### src/rtl/rsa_pkg.sv
// Shared types and constants for the RSA modular exponentiation datapath.
// Holds the one-hot engine state encoding, multiplier latency and error codes.
package rsa_pkg;

    typedef enum logic [7:0] {
        S_IDLE  = 8'b0000_0001,
        S_CHECK = 8'b0000_0010,
        S_TOM_X = 8'b0000_0100,
        S_TOM_1 = 8'b0000_1000,
        S_SQ    = 8'b0001_0000,
        S_MUL   = 8'b0010_0000,
        S_FROMM = 8'b0100_0000,
        S_DONE  = 8'b1000_0000
    } state_t;

    localparam logic ERR_NONE    = 1'b0;
    localparam logic ERR_OPERAND = 1'b1;

    // Cycles from a multiplier start pulse to its done pulse.
    function automatic int mm_latency(input int w);
        return w + 2;
    endfunction

endpackage

### src/rtl/mont_mult.sv
// Radix-2 bit-serial Montgomery multiplier: s = a*b*2^-WIDTH mod m, s < m.
// Ports: clk, rst_n, start (pulse), a, b, m (odd, held), done (pulse), s.
module mont_mult
    import rsa_pkg::*;
#(
    parameter int WIDTH = 64
) (
    input  logic             clk,
    input  logic             rst_n,
    input  logic             start,
    input  logic [WIDTH-1:0] a,
    input  logic [WIDTH-1:0] b,
    input  logic [WIDTH-1:0] m,
    output logic             done,
    output logic [WIDTH-1:0] s
);

    localparam int CW = $clog2(WIDTH + 2);
    localparam logic [CW-1:0] CNT_LOAD = CW'(mm_latency(WIDTH) - 1);
    localparam logic [CW-1:0] CNT_ONE  = CW'(1);

    logic [WIDTH-1:0] a_q;
    logic [WIDTH-1:0] b_q;
    logic [WIDTH+1:0] acc;
    logic [CW-1:0]    cnt;
    logic             run;

    logic [WIDTH+1:0] m_ext;
    logic [WIDTH+1:0] b_ext;
    logic [WIDTH+1:0] sum1;
    logic [WIDTH+1:0] sum2;
    logic [WIDTH+1:0] acc_nxt;
    logic             ge;
    logic [WIDTH-1:0] s_nxt;

    // acc stays below 2m, so acc + b + m < 4m fits in WIDTH+2 bits.
    always_comb begin
        m_ext   = {2'b00, m};
        b_ext   = {2'b00, b_q};
        sum1    = acc + (a_q[0] ? b_ext : '0);
        sum2    = sum1 + (sum1[0] ? m_ext : '0);
        acc_nxt = sum2 >> 1;
        ge      = acc >= m_ext;
        // Result is below m, so the subtraction is exact modulo 2^WIDTH.
        s_nxt   = acc[WIDTH-1:0] - (ge ? m : '0);
    end

    // cnt runs WIDTH+1 down to 2 for the WIDTH iterations, then 1 for
    // the final subtraction, giving done WIDTH+2 cycles after start.
    always_ff @(posedge clk or negedge rst_n) begin
        if (!rst_n) begin
            a_q  <= '0;
            b_q  <= '0;
            acc  <= '0;
            cnt  <= '0;
            run  <= 1'b0;
            done <= 1'b0;
            s    <= '0;
        end else begin
            done <= 1'b0;
            if (start) begin
                a_q <= a;
                b_q <= b;
                acc <= '0;
                cnt <= CNT_LOAD;
                run <= 1'b1;
            end else if (run) begin
                if (cnt == CNT_ONE) begin
                    s    <= s_nxt;
                    done <= 1'b1;
                    run  <= 1'b0;
                end else begin
                    acc <= acc_nxt;
                    a_q <= a_q >> 1;
                end
                cnt <= cnt - CNT_ONE;
            end
        end
    end

endmodule

### src/rtl/mont_modexp_engine.sv
// Montgomery modular exponentiator z = x^e mod m, left-to-right square-and-multiply.
// Ports: clk, rst_n, in_valid/in_ready + x, e, exp_len, m, r2; out_valid/out_ready + z, err; busy.
module mont_modexp_engine
    import rsa_pkg::*;
#(
    parameter int WIDTH     = 64,
    parameter int EXP_WIDTH = 64,
    localparam int LEN_W    = $clog2(EXP_WIDTH + 1)
) (
    input  logic                 clk,
    input  logic                 rst_n,
    input  logic                 in_valid,
    output logic                 in_ready,
    input  logic [WIDTH-1:0]     x,
    input  logic [EXP_WIDTH-1:0] e,
    input  logic [LEN_W-1:0]     exp_len,
    input  logic [WIDTH-1:0]     m,
    input  logic [WIDTH-1:0]     r2,
    output logic                 out_valid,
    input  logic                 out_ready,
    output logic [WIDTH-1:0]     z,
    output logic                 err,
    output logic                 busy
);

    localparam logic [WIDTH-1:0]     ONE     = WIDTH'(1);
    localparam logic [EXP_WIDTH-1:0] E_ONE   = EXP_WIDTH'(1);
    localparam logic [LEN_W-1:0]     LEN_ONE = LEN_W'(1);
    localparam logic [LEN_W-1:0]     LEN_MAX = LEN_W'(EXP_WIDTH);

    state_t state;
    state_t state_nxt;

    logic [WIDTH-1:0]     x_q;
    logic [EXP_WIDTH-1:0] e_q;
    logic [LEN_W-1:0]     len_q;
    logic [WIDTH-1:0]     m_q;
    logic [WIDTH-1:0]     r2_q;
    logic [WIDTH-1:0]     p_q;
    logic [WIDTH-1:0]     zr_q;
    logic [LEN_W-1:0]     i_q;
    logic                 issued;
    logic [WIDTH-1:0]     z_q;
    logic                 err_q;

    logic             mm_start;
    logic             mm_done;
    logic [WIDTH-1:0] mm_a;
    logic [WIDTH-1:0] mm_b;
    logic [WIDTH-1:0] mm_s;

    logic op_state;
    logic accept;
    logic bad_op;
    logic m_one;
    logic e_bit;
    logic i_zero;

    assign accept = in_valid && (state == S_IDLE);
    assign bad_op = !m_q[0] || (x_q >= m_q) || (len_q > LEN_MAX);
    assign m_one  = (m_q == ONE);
    assign e_bit  = |(e_q & (E_ONE << i_q));
    assign i_zero = (i_q == '0);

    assign in_ready  = (state == S_IDLE);
    assign out_valid = (state == S_DONE);
    assign busy      = (state != S_IDLE);
    assign z         = z_q;
    assign err       = err_q;

    // Start fires on the first cycle of each multiply state only.
    assign mm_start = op_state && !issued;

    always_comb begin
        op_state = 1'b0;
        mm_a     = zr_q;
        mm_b     = zr_q;
        unique case (state)
            S_TOM_X: begin
                op_state = 1'b1;
                mm_a     = x_q;
                mm_b     = r2_q;
            end
            S_TOM_1: begin
                op_state = 1'b1;
                mm_a     = ONE;
                mm_b     = r2_q;
            end
            S_SQ: begin
                op_state = 1'b1;
            end
            S_MUL: begin
                op_state = 1'b1;
                mm_b     = p_q;
            end
            S_FROMM: begin
                op_state = 1'b1;
                mm_b     = ONE;
            end
            default: begin
                op_state = 1'b0;
            end
        endcase
    end

    always_ff @(posedge clk or negedge rst_n) begin
        if (!rst_n) begin
            state <= S_IDLE;
        end else begin
            state <= state_nxt;
        end
    end

    always_comb begin
        state_nxt = state;
        unique case (state)
            S_IDLE: begin
                if (in_valid) state_nxt = S_CHECK;
            end
            S_CHECK: begin
                if (bad_op || m_one) state_nxt = S_DONE;
                else                 state_nxt = S_TOM_X;
            end
            S_TOM_X: begin
                if (mm_done) state_nxt = S_TOM_1;
            end
            S_TOM_1: begin
                if (mm_done) begin
                    if (len_q == '0) state_nxt = S_FROMM;
                    else             state_nxt = S_SQ;
                end
            end
            S_SQ: begin
                if (mm_done) begin
                    if (e_bit)       state_nxt = S_MUL;
                    else if (i_zero) state_nxt = S_FROMM;
                    else             state_nxt = S_SQ;
                end
            end
            S_MUL: begin
                if (mm_done) begin
                    if (i_zero) state_nxt = S_FROMM;
                    else        state_nxt = S_SQ;
                end
            end
            S_FROMM: begin
                if (mm_done) state_nxt = S_DONE;
            end
            S_DONE: begin
                if (out_ready) state_nxt = S_IDLE;
            end
            default: begin
                state_nxt = S_IDLE;
            end
        endcase
    end

    always_ff @(posedge clk or negedge rst_n) begin
        if (!rst_n) begin
            x_q    <= '0;
            e_q    <= '0;
            len_q  <= '0;
            m_q    <= '0;
            r2_q   <= '0;
            p_q    <= '0;
            zr_q   <= '0;
            i_q    <= '0;
            issued <= 1'b0;
            z_q    <= '0;
            err_q  <= ERR_NONE;
        end else begin
            if (mm_start)     issued <= 1'b1;
            else if (mm_done) issued <= 1'b0;

            if (accept) begin
                x_q   <= x;
                e_q   <= e;
                len_q <= exp_len;
                m_q   <= m;
                r2_q  <= r2;
            end

            if (state == S_CHECK) begin
                if (bad_op) begin
                    z_q   <= '0;
                    err_q <= ERR_OPERAND;
                end else if (m_one) begin
                    z_q   <= '0;
                    err_q <= ERR_NONE;
                end
            end

            if (mm_done) begin
                unique case (state)
                    S_TOM_X: begin
                        p_q <= mm_s;
                    end
                    S_TOM_1: begin
                        zr_q <= mm_s;
                        if (len_q != '0) i_q <= len_q - LEN_ONE;
                    end
                    S_SQ: begin
                        zr_q <= mm_s;
                        if (!e_bit && !i_zero) i_q <= i_q - LEN_ONE;
                    end
                    S_MUL: begin
                        zr_q <= mm_s;
                        if (!i_zero) i_q <= i_q - LEN_ONE;
                    end
                    S_FROMM: begin
                        z_q   <= mm_s;
                        err_q <= ERR_NONE;
                    end
                    default: begin
                    end
                endcase
            end
        end
    end

    mont_mult #(
        .WIDTH (WIDTH)
    ) u_mm (
        .clk   (clk),
        .rst_n (rst_n),
        .start (mm_start),
        .a     (mm_a),
        .b     (mm_b),
        .m     (m_q),
        .done  (mm_done),
        .s     (mm_s)
    );

endmodule

### config.mk
export PLATFORM = ihp-sg13g2
export DESIGN_NAME = mont_modexp_engine
export DESIGN_NICKNAME = d
export VERILOG_FILES = /design/src/rtl/rsa_pkg.sv /design/src/rtl/mont_mult.sv /design/src/rtl/mont_modexp_engine.sv
export SDC_FILE = /design/constraint.sdc
export NUM_CORES = 2
export LEC_CHECK = 0
export BUFFER_PORTS_ARGS = -buffer_cell sg13g2_buf_2
export CAP_MARGIN = 20
export CORE_MARGIN = 20
export CORE_UTILIZATION = 40
export CTS_BUF_LIST = sg13g2_buf_2
export DETAILED_ROUTE_END_ITERATION = 7
export GPL_ROUTABILITY_DRIVEN = 0
export PLACE_DENSITY_LB_ADDON = 0.25
export SYNTH_ARGS = -nofsm -noshare
export SYNTH_HDL_FRONTEND = slang
export SYNTH_SLANG_ARGS = --single-unit
### constraint.sdc
create_clock -name clk -period 9.5 [get_ports clk]
set_clock_uncertainty 0.05 [all_clocks]
set_input_delay 1.9 -clock clk [delete_from_list [all_inputs] [get_ports clk]]
set_output_delay 1.9 -clock clk [all_outputs]
set_load 0.02 [all_outputs]
### ihp-sg13g2_excerpts/config.mk
# From ihp-sg13g2/config.mk (excerpt)
# A value set with ?= is a default, which the design's own settings replace.
export DONT_USE_CELLS += \
sg13g2_lgcp_1 \
sg13g2_sighold \
sg13g2_slgcp_1 \
sg13g2_dfrbp_2
export CORE_MARGIN ?= 17.5
export PLACE_DENSITY ?= 0.65
export MIN_ROUTING_LAYER    ?= Metal2
export MAX_ROUTING_LAYER    ?= Metal5
### ihp-sg13g2_excerpts/tech.lef
# From ihp-sg13g2/lef/sg13g2_tech.lef (excerpt)
LAYER Metal2
  TYPE ROUTING ;
  DIRECTION VERTICAL ;
  PITCH 0.48 ;
  WIDTH 0.20 ;
END Metal2
LAYER Metal3
  TYPE ROUTING ;
  DIRECTION HORIZONTAL ;
  PITCH 0.42 ;
  WIDTH 0.20 ;
END Metal3
LAYER Metal4
  TYPE ROUTING ;
  DIRECTION VERTICAL ;
  PITCH 0.48 ;
  WIDTH 0.20 ;
END Metal4
LAYER Metal5
  TYPE ROUTING ;
  DIRECTION HORIZONTAL ;
  PITCH 0.42 ;
  WIDTH 0.20 ;
END Metal5
# From ihp-sg13g2/lef/sg13g2_stdcell.lef (excerpt)
SITE CoreSite
  CLASS CORE ;
  SIZE 0.48 BY 3.78 ;
END CoreSite
### ihp-sg13g2_excerpts/setRC.tcl
# From ihp-sg13g2/setRC.tcl (excerpt)
# Resistance in kohm and capacitance in pF, per um of wire. Final timing uses extracted values instead.
set_layer_rc -layer Metal2 -resistance 2.53519E-03 -capacitance 1.69121E-04
set_layer_rc -layer Metal3 -resistance 1.54329E-03 -capacitance 1.82832E-04
set_layer_rc -layer Metal4 -resistance 6.31424E-04 -capacitance 1.66454E-04
set_layer_rc -layer Metal5 -resistance 6.84051E-04 -capacitance 8.57431E-05
set_wire_rc -signal -resistance 2.07259E-03 -capacitance 1.73072E-04
set_wire_rc -clock -resistance 2.48603E-03 -capacitance 1.44812E-04
### ihp-sg13g2_excerpts/cells.lib
/* An excerpt, not the whole library; the values are those that the flow read. Cells: for some kinds
   of gate, the type with the most total area after synthesis. Some cells of the worst setup path
   after synthesis are included. Some of that path's arcs have their delay table, in full. Of an
   arc's conditions, only those that set its delay on the path are kept. The other tables are
   samples, cut to their first index points. Other cells, attributes and tables are omitted. */
/* ihp-sg13g2/lib/sg13g2_stdcell_typ_1p20V_25C.lib */
library (sg13g2_stdcell_typ_1p20V_25C) {
  delay_model : table_lookup;
  capacitive_load_unit (1,pf);
  leakage_power_unit : "1pW";
  time_unit : "1ns";
  voltage_unit : "1V";
  nom_temperature : 25;
  nom_voltage : 1.2;
  operating_conditions (sg13g2_stdcell_typ_1p20V_25C) {
    process : 1;
    temperature : 25;
    voltage : 1.2;
  }
  power_lut_template (POWER_7x7ds1) {
    variable_1 : input_transition_time;
    variable_2 : total_output_net_capacitance;
  }
  lu_table_template (TIMING_DELAY_7x7ds1) {
    variable_1 : input_net_transition;
    variable_2 : total_output_net_capacitance;
  }
  power_lut_template (passive_POWER_7x1ds1) {
    variable_1 : input_transition_time;
  }
  cell (sg13g2_a21oi_1) {
    area : 9.072;
    cell_leakage_power : 114.477;
    pin (Y) {
      direction : "output";
      function : "!((A1*A2)+B1)";
      max_capacitance : 0.3;
    }
    pin (A1) {
      direction : "input";
      capacitance : 0.00301392;
    }
    pin (A2) {
      direction : "input";
      capacitance : 0.00304949;
    }
    pin (B1) {
      direction : "input";
      capacitance : 0.00287829;
    }
  }
  cell (sg13g2_dfrbpq_1) {
    area : 48.9888;
    cell_leakage_power : 510.516;
    pin (Q) {
      direction : "output";
      function : "IQ";
      max_capacitance : 0.3;
    }
    pin (CLK) {
      direction : "input";
      capacitance : 0.00276968;
      internal_power () {
        rise_power (passive_POWER_7x1ds1) {
          index_1 ("0.0186, 0.0966, 0.174");
          values ( \
            "0.0110468, 0.0106605, 0.0106869" \
          );
        }
      }
    }
    pin (D) {
      direction : "input";
      capacitance : 0.00141962;
    }
    pin (RESET_B) {
      direction : "input";
      capacitance : 0.00508666;
    }
    ff (IQ,IQN) {
      clear : "RESET_B'";
      clocked_on : "CLK";
      next_state : "D";
    }
  }
  cell (sg13g2_mux2_1) {
    area : 18.144;
    cell_leakage_power : 246.339;
    pin (X) {
      direction : "output";
      function : "(!S*A0)+(S*A1)";
      max_capacitance : 0.3;
      internal_power () {
        related_pin : "S";
        rise_power (POWER_7x7ds1) {
          index_1 ("0.0186, 0.0966, 0.174");
          index_2 ("0.001, 0.0234");
          values ( \
            "0.00907677, 0.00945737", \
            "0.00898543, 0.00934673", \
            "0.00895423, 0.00924473" \
          );
        }
      }
    }
    pin (A0) {
      direction : "input";
      capacitance : 0.00278055;
    }
    pin (A1) {
      direction : "input";
      capacitance : 0.00288461;
    }
    pin (S) {
      direction : "input";
      capacitance : 0.00505031;
    }
  }
  cell (sg13g2_nand2_1) {
    area : 7.2576;
    cell_leakage_power : 81.2456;
    pin (Y) {
      direction : "output";
      function : "!(A*B)";
      max_capacitance : 0.3;
    }
    pin (A) {
      direction : "input";
      capacitance : 0.00288593;
    }
    pin (B) {
      direction : "input";
      capacitance : 0.00297812;
    }
  }
  cell (sg13g2_nand4_1) {
    area : 10.8864;
    pin (Y) {
      direction : "output";
      function : "!(A*B*C*D)";
      max_capacitance : 0.3;
      timing () {
        related_pin : "B";
        timing_sense : negative_unate;
        timing_type : combinational;
        cell_fall (TIMING_DELAY_7x7ds1) {
          index_1 ("0.0186, 0.0966, 0.174, 0.3294, 0.6408, 1.263, 2.5074");
          index_2 ("0.001, 0.0234, 0.039, 0.0648, 0.108, 0.18, 0.3");
          values ( \
            "0.0712232, 0.249198, 0.371532, 0.573904, 0.912287, 1.4768, 2.41725", \
            "0.0971045, 0.281225, 0.404159, 0.607289, 0.945852, 1.51009, 2.45048", \
            "0.115536, 0.311595, 0.435433, 0.638403, 0.97753, 1.54208, 2.48256", \
            "0.142168, 0.366828, 0.495835, 0.701153, 1.0408, 1.60588, 2.54714", \
            "0.179651, 0.458491, 0.602686, 0.821321, 1.16821, 1.73442, 2.67545", \
            "0.235331, 0.597597, 0.774187, 1.02576, 1.4034, 1.98936, 2.93715", \
            "0.322433, 0.80121, 1.02814, 1.34115, 1.78887, 2.44142, 3.4374" \
          );
        }
      }
    }
    pin (A) {
      direction : "input";
      capacitance : 0.00287103;
    }
    pin (B) {
      direction : "input";
      capacitance : 0.00301034;
    }
    pin (C) {
      direction : "input";
      capacitance : 0.00302907;
    }
    pin (D) {
      direction : "input";
      capacitance : 0.00299934;
    }
  }
  cell (sg13g2_o21ai_1) {
    area : 9.072;
    cell_leakage_power : 126.64;
    pin (Y) {
      direction : "output";
      function : "!((A1+A2)*B1)";
      max_capacitance : 0.3;
      timing () {
        related_pin : "A2";
        timing_sense : negative_unate;
        timing_type : combinational;
        cell_rise (TIMING_DELAY_7x7ds1) {
          index_1 ("0.0186, 0.0966, 0.174, 0.3294, 0.6408, 1.263, 2.5074");
          index_2 ("0.001, 0.0234, 0.039, 0.0648, 0.108, 0.18, 0.3");
          values ( \
            "0.0584838, 0.216364, 0.323736, 0.501108, 0.797254, 1.29094, 2.11355", \
            "0.0878974, 0.251992, 0.359716, 0.537206, 0.834034, 1.32767, 2.1505", \
            "0.108542, 0.286795, 0.394957, 0.572486, 0.869307, 1.3633, 2.186", \
            "0.138326, 0.351492, 0.466028, 0.646014, 0.942668, 1.43697, 2.25916", \
            "0.182284, 0.454787, 0.590403, 0.787454, 1.09313, 1.58775, 2.4096", \
            "0.246029, 0.602823, 0.773941, 1.01491, 1.36082, 1.8818, 2.7062", \
            "0.341258, 0.812032, 1.03885, 1.34698, 1.78162, 2.39048, 3.28783" \
          );
        }
      }
    }
    pin (A1) {
      direction : "input";
      capacitance : 0.00337155;
    }
    pin (A2) {
      direction : "input";
      capacitance : 0.0033406;
    }
    pin (B1) {
      direction : "input";
      capacitance : 0.00320963;
    }
  }
  cell (sg13g2_xnor2_1) {
    area : 14.5152;
    pin (Y) {
      direction : "output";
      function : "!(A^B)";
      max_capacitance : 0.3;
      timing () {
        related_pin : "B";
        timing_sense : positive_unate;
        timing_type : combinational;
        when : "A";
        cell_rise (TIMING_DELAY_7x7ds1) {
          index_1 ("0.0186, 0.0966, 0.174, 0.3294, 0.6408, 1.263, 2.5074");
          index_2 ("0.001, 0.0234, 0.039, 0.0648, 0.108, 0.18, 0.3");
          values ( \
            "0.0680719, 0.134896, 0.177704, 0.248856, 0.36832, 0.567506, 0.899342", \
            "0.100331, 0.168662, 0.211868, 0.283028, 0.402285, 0.601294, 0.933372", \
            "0.121679, 0.190904, 0.234317, 0.305513, 0.424818, 0.623668, 0.955764", \
            "0.151833, 0.223555, 0.266759, 0.337825, 0.457747, 0.656362, 0.988317", \
            "0.193827, 0.272249, 0.315637, 0.386263, 0.505466, 0.704191, 1.03646", \
            "0.248798, 0.339586, 0.384086, 0.45566, 0.573466, 0.77121, 1.1025", \
            "0.320612, 0.432492, 0.480335, 0.552726, 0.672576, 0.87284, 1.20327" \
          );
        }
      }
    }
    pin (A) {
      direction : "input";
      capacitance : 0.00562179;
    }
    pin (B) {
      direction : "input";
      capacitance : 0.00508831;
    }
  }
}
The excerpt's cells in the synthesized netlist
instances and area
  library cell                   count  total area (um2)
  dfrbpq_1                       738    36,153.7
  mux2_1                         349    6,332.3
  o21ai_1                        688    6,241.5
  nand2_1                        784    5,690.0
  a21oi_1                        559    5,071.2
  xnor2_1                        335    4,862.6
  nand4_1                        85     925.3
  types not in the excerpt (30)  3,493  33,392.2
  total                          7,031  98,668.9

Worst setup path after synthesis, arc by arc
No wires, ideal clock.

start of the path
  path type = register to register
  clock arrival at the launching flip-flop = 0.0000 ns

arc by arc
  library cell     pins    edges       input slew (ns)  fanout  load capacitance (pF)  cell delay (ns)
  dfrbpq_1         CLK->Q  rise->rise  0.0000           1       0.0087                 0.1698
  buf_8            A->X    rise->rise  0.0467           8       0.0265                 0.0795
  nand3_1          C->Y    rise->fall  0.0279           1       0.0036                 0.0757
  buf_4            A->X    fall->fall  0.0583           5       0.0147                 0.0910
  a221oi_1         B1->Y   fall->rise  0.0277           1       0.0027                 0.1135
  buf_2            A->X    rise->rise  0.1047           4       0.0150                 0.1178
  nand4_1          B->Y    rise->fall  0.0451           3       0.0078                 0.1345
  and4_1           B->X    fall->fall  0.1248           1       0.0036                 0.1224
  buf_4            A->X    fall->fall  0.0271           4       0.0159                 0.0768
  nor3_2           C->Y    fall->rise  0.0275           1       0.0087                 0.0839
  buf_8            A->X    rise->rise  0.0950           8       0.0310                 0.1048
  a21oi_2          A1->Y   rise->fall  0.0322           1       0.0084                 0.0571
  [20 not listed]  n/a     n/a         n/a              n/a     n/a                    n/a
  xnor2_1          B->Y    rise->rise  0.1333           1       0.0027                 0.1156
  buf_2            A->X    rise->rise  0.0716           6       0.0198                 0.1106
  nor3_1           C->Y    rise->fall  0.0532           1       0.0032                 0.0400
  o21ai_1          A2->Y   fall->rise  0.0535           1       0.0062                 0.1087
  a21oi_2          A2->Y   rise->fall  0.1013           1       0.0084                 0.0872
  buf_8            A->X    fall->fall  0.0522           7       0.0205                 0.0860
  o21ai_1          A2->Y   fall->rise  0.0244           2       0.0056                 0.0934
  a21o_1           A1->X   rise->rise  0.0931           1       0.0039                 0.1240
  buf_4            A->X    rise->rise  0.0331           4       0.0112                 0.0870
  a221oi_1         A1->Y   rise->fall  0.0294           1       0.0030                 0.0656
  nor3_1           A->Y    fall->rise  0.0667           1       0.0030                 0.1109
  a221oi_1         A2->Y   rise->fall  0.0814           1       0.0014                 0.0839

at the end point
  arrival = 4.2327 ns
  required time = 9.3121 ns
  slack = 5.0794 ns

==> out/metrics.yaml <==
status: "finished, violations left"
violations: "fanout limit"
synth_top_cell_by_area: "dfrbpq_1"
hp-class: "flip-flop to flip-flop"
grtUsageTotal_pct: 11.9
clk_latency_ps: 870
ys_ff_latch: 738
nets: 7766
clockRootBuffer: "buf_2"
synth_compound_area_share_pct: 19.8
grt_pass1_vias: 52080
insertedDiodeCount: 0
synth_xor_area_share_pct: 6.19
arrival_ps: 7360
core_area_um2: 244000
grt_max_degree: 17
drive_above_1_share_pct: 8.28
drv_slew: 0
cp_max_fo: 8
fp.dieH_um: 537
die_w_um: 537
worst_slack_ps: 2820
yosysMostFrequentCell: "nand2_1"
dpl.cell_count: 7269
setup_violations: 0
ys.flop_type: "dfrbpq_1"
drt_wl_total_mm: 275
tightest_slew_ps: 751
pwr-share-clk_pct: 9.7
yosys.area_share.simple_pct: 22.1
seq_area_frac_synth_pct: 36.6
synth_commonest_cells: "nand2_1 (784), dfrbpq_1 (738), o21ai_1 (688), buf_1 (638), a21oi_1 (559)"
synthMuxAreaShare_pct: 6.46
grt_pass1_wl_mm: 398
wl_per_cell_um: 36.2
syn_area_per_cell_um2: 14.0
cts_hold_buf: 0
relSlewSlack_pct: 70.0
antenna_left: 0
yosys.cell_types.count: 37
overflow: 0
drc: 0
worst-path-buf-inv: 5
vias: 53823
fmax_ghz: 0.150
place_ws_ps: 2930
required_ps: 10180
power.switching_w: 0.00593
syn_area_um2: 98700
clk_pin_slew_ps: 70
critPathCaptureType: "flip-flop"
placed_cell_area_um2: 99800
cts_tree: "done"
final_area_um2: 103000
tns_ps: 0
p_per_area_nw_per_um2: 140
critPathMaxStageDelay_ps: 630
grt_setup_unrepaired: "false"
portBuffers: 334
critPathKind: "flip-flop to flip-flop"
drv_cap: 0
initial_core_util_pct: 40.5
switching_share_pct: 41.4
period_share_pct: 70.3
dieArea_um2: 288000
critPathLaunchType: "flip-flop"
rows: 130
hpwl_mm: 226
peakVddDrop_v: 0.00506
p_comb_share_pct: 47.0
crit_family: "compound AO/OA/AOI/OAI gates"
hold_viol_final: 0
timing.final.crit_period_ps: 6680
instances_no_fill: 7607
cts_sinks: 738
power.internal_w: 0.00839
clockBufferDepth: 4
tapCellCount: 0
fanout_violations: 1
numCtsBuffers: 228
post_drt_via_cell_ratio: 7.08
initialDrtViolationCount: 4194
synthesis.instances: 7031
cts_max_level: 5
critPathSlowestCell: "a221oi_1"
antenna_found_initial: 2
pin_count: 335
synthTopCellsByArea: "dfrbpq_1 (37%), mux2_1 (6.4%), o21ai_1 (6.3%)"
cts_resized: 0
area_growth_pct: 3.92
path_common_cell: "a221oi_1"
drt-pass1-iter-count: 5
p_leak_nw: 9200
post-cts-setup-buffers: 0
seqPwrFrac_pct: 43.3
synth_top_area_share_pct: 36.6
syn_nets: 7298
ys_warn_count: 1
synth_comb_area_leader: "simple AND/OR/NAND/NOR gates"
==> logic make-up after synthesis <==
kind of cell	count (synthesis)
and+or+nand+nor	2530
AOI/OAI and AO/OA	1909
buffers and inverters	1083
DFF	738
xor gates and xnor gates	421
muxes	350
==> layout by cell type (no fill, tap or decap), drive strengths merged, types with 288 or more instances in the layout <==
cell,instances
dfrbpq,738
a21oi,570
xnor2,335
o21ai,688
inv,304
buf,1355
nand2,784
a22oi,288
mux2,349
nor2,489
==> power groups by stage <==
stage / clock (W) / sequential [W] / combinational, W
finish: 0.00140 / 0.00621 / 0.00673
CTS: 0.00137 / 0.00621 / 0.00664
detailed placement: 0 / 0.00627 / 0.00660
floorplan: 0 / 0.00570 / 0.00511
global route: 0.00154 / 0.00630 / 0.00737
global placement: 0 / 0.00627 / 0.00654
==> area by class of cell <==
type                            instances  area, µm²
Clock buffer                          241       2190
Clock inverter                         97        561
Fill cell                           15415     141000
Inverter                              207       1150
Multi-Input combinational cell       5210      53800
Sequential cell                       738      36200
Timing Repair Buffer                 1114       8690
==> per-stage QoR <==
stage | total power (W) | hold slack (ps) | util (%)
final | 0.0143 | 241 | 42.0
after CTS | 0.0142 | 244 | 42.0
after global routing | 0.0152 | 264 | 42.0
after detailed placement | 0.0129 | 229 | 40.9
after global placement | 0.0128 | 224 | 40.9
after floorplan | 0.0108 | 213 | -
==> worst register-to-register path, delay by kind of cell, from the launching register on <==
| family | cells | stage delay (ps) |
|---|---|---|
| and+or+nand+nor | 8 | 1350 |
| AOI/OAI and AO/OA | 17 | 3610 |
| buffers and inverters | 5 | 960 |
| xor gates and xnor gates | 2 | 360 |
| DFF | 1 | 240 |
==> state kept, by name, summed over array words and instances (netlist names), 8 cells and up <==
signal	cells
u_mm.acc	65
e_q	64
m_q	64
p_q	64
r2_q	64
u_mm.a_q	64
u_mm.b_q	64
u_mm.s	64
x_q	64
z	64
zr_q	64
state	8
==> final timing paths <==
path / start / slack (ps) / cells after the start / endpoint
max reg2reg: u_mm.a_q[0] / 2820 / 32 / u_mm.acc[63]
max in group asynchronous: rst_n / 6080 / 9 / r2_q[16]
max: u_mm.a_q[0] / 2820 / 32 / u_mm.acc[63]
min in group asynchronous: rst_n / 1330 / 1 / e_q[58]
min reg2reg: p_q[30] / 240 / 2 / p_q[30]
min: p_q[30] / 240 / 2 / p_q[30]
==> routing by layer <==
layer / global-route usage (%) / routed length (µm) / part of all wire (%)
Metal2: 28.9 / 136000 / 49
Metal3: 18.7 / 120000 / 44
Metal4: 0.911 / 18800 / 6.8
Metal5: 0 / 274 / 0.10
No activity file was read; power rests on OpenSTA's default activity.
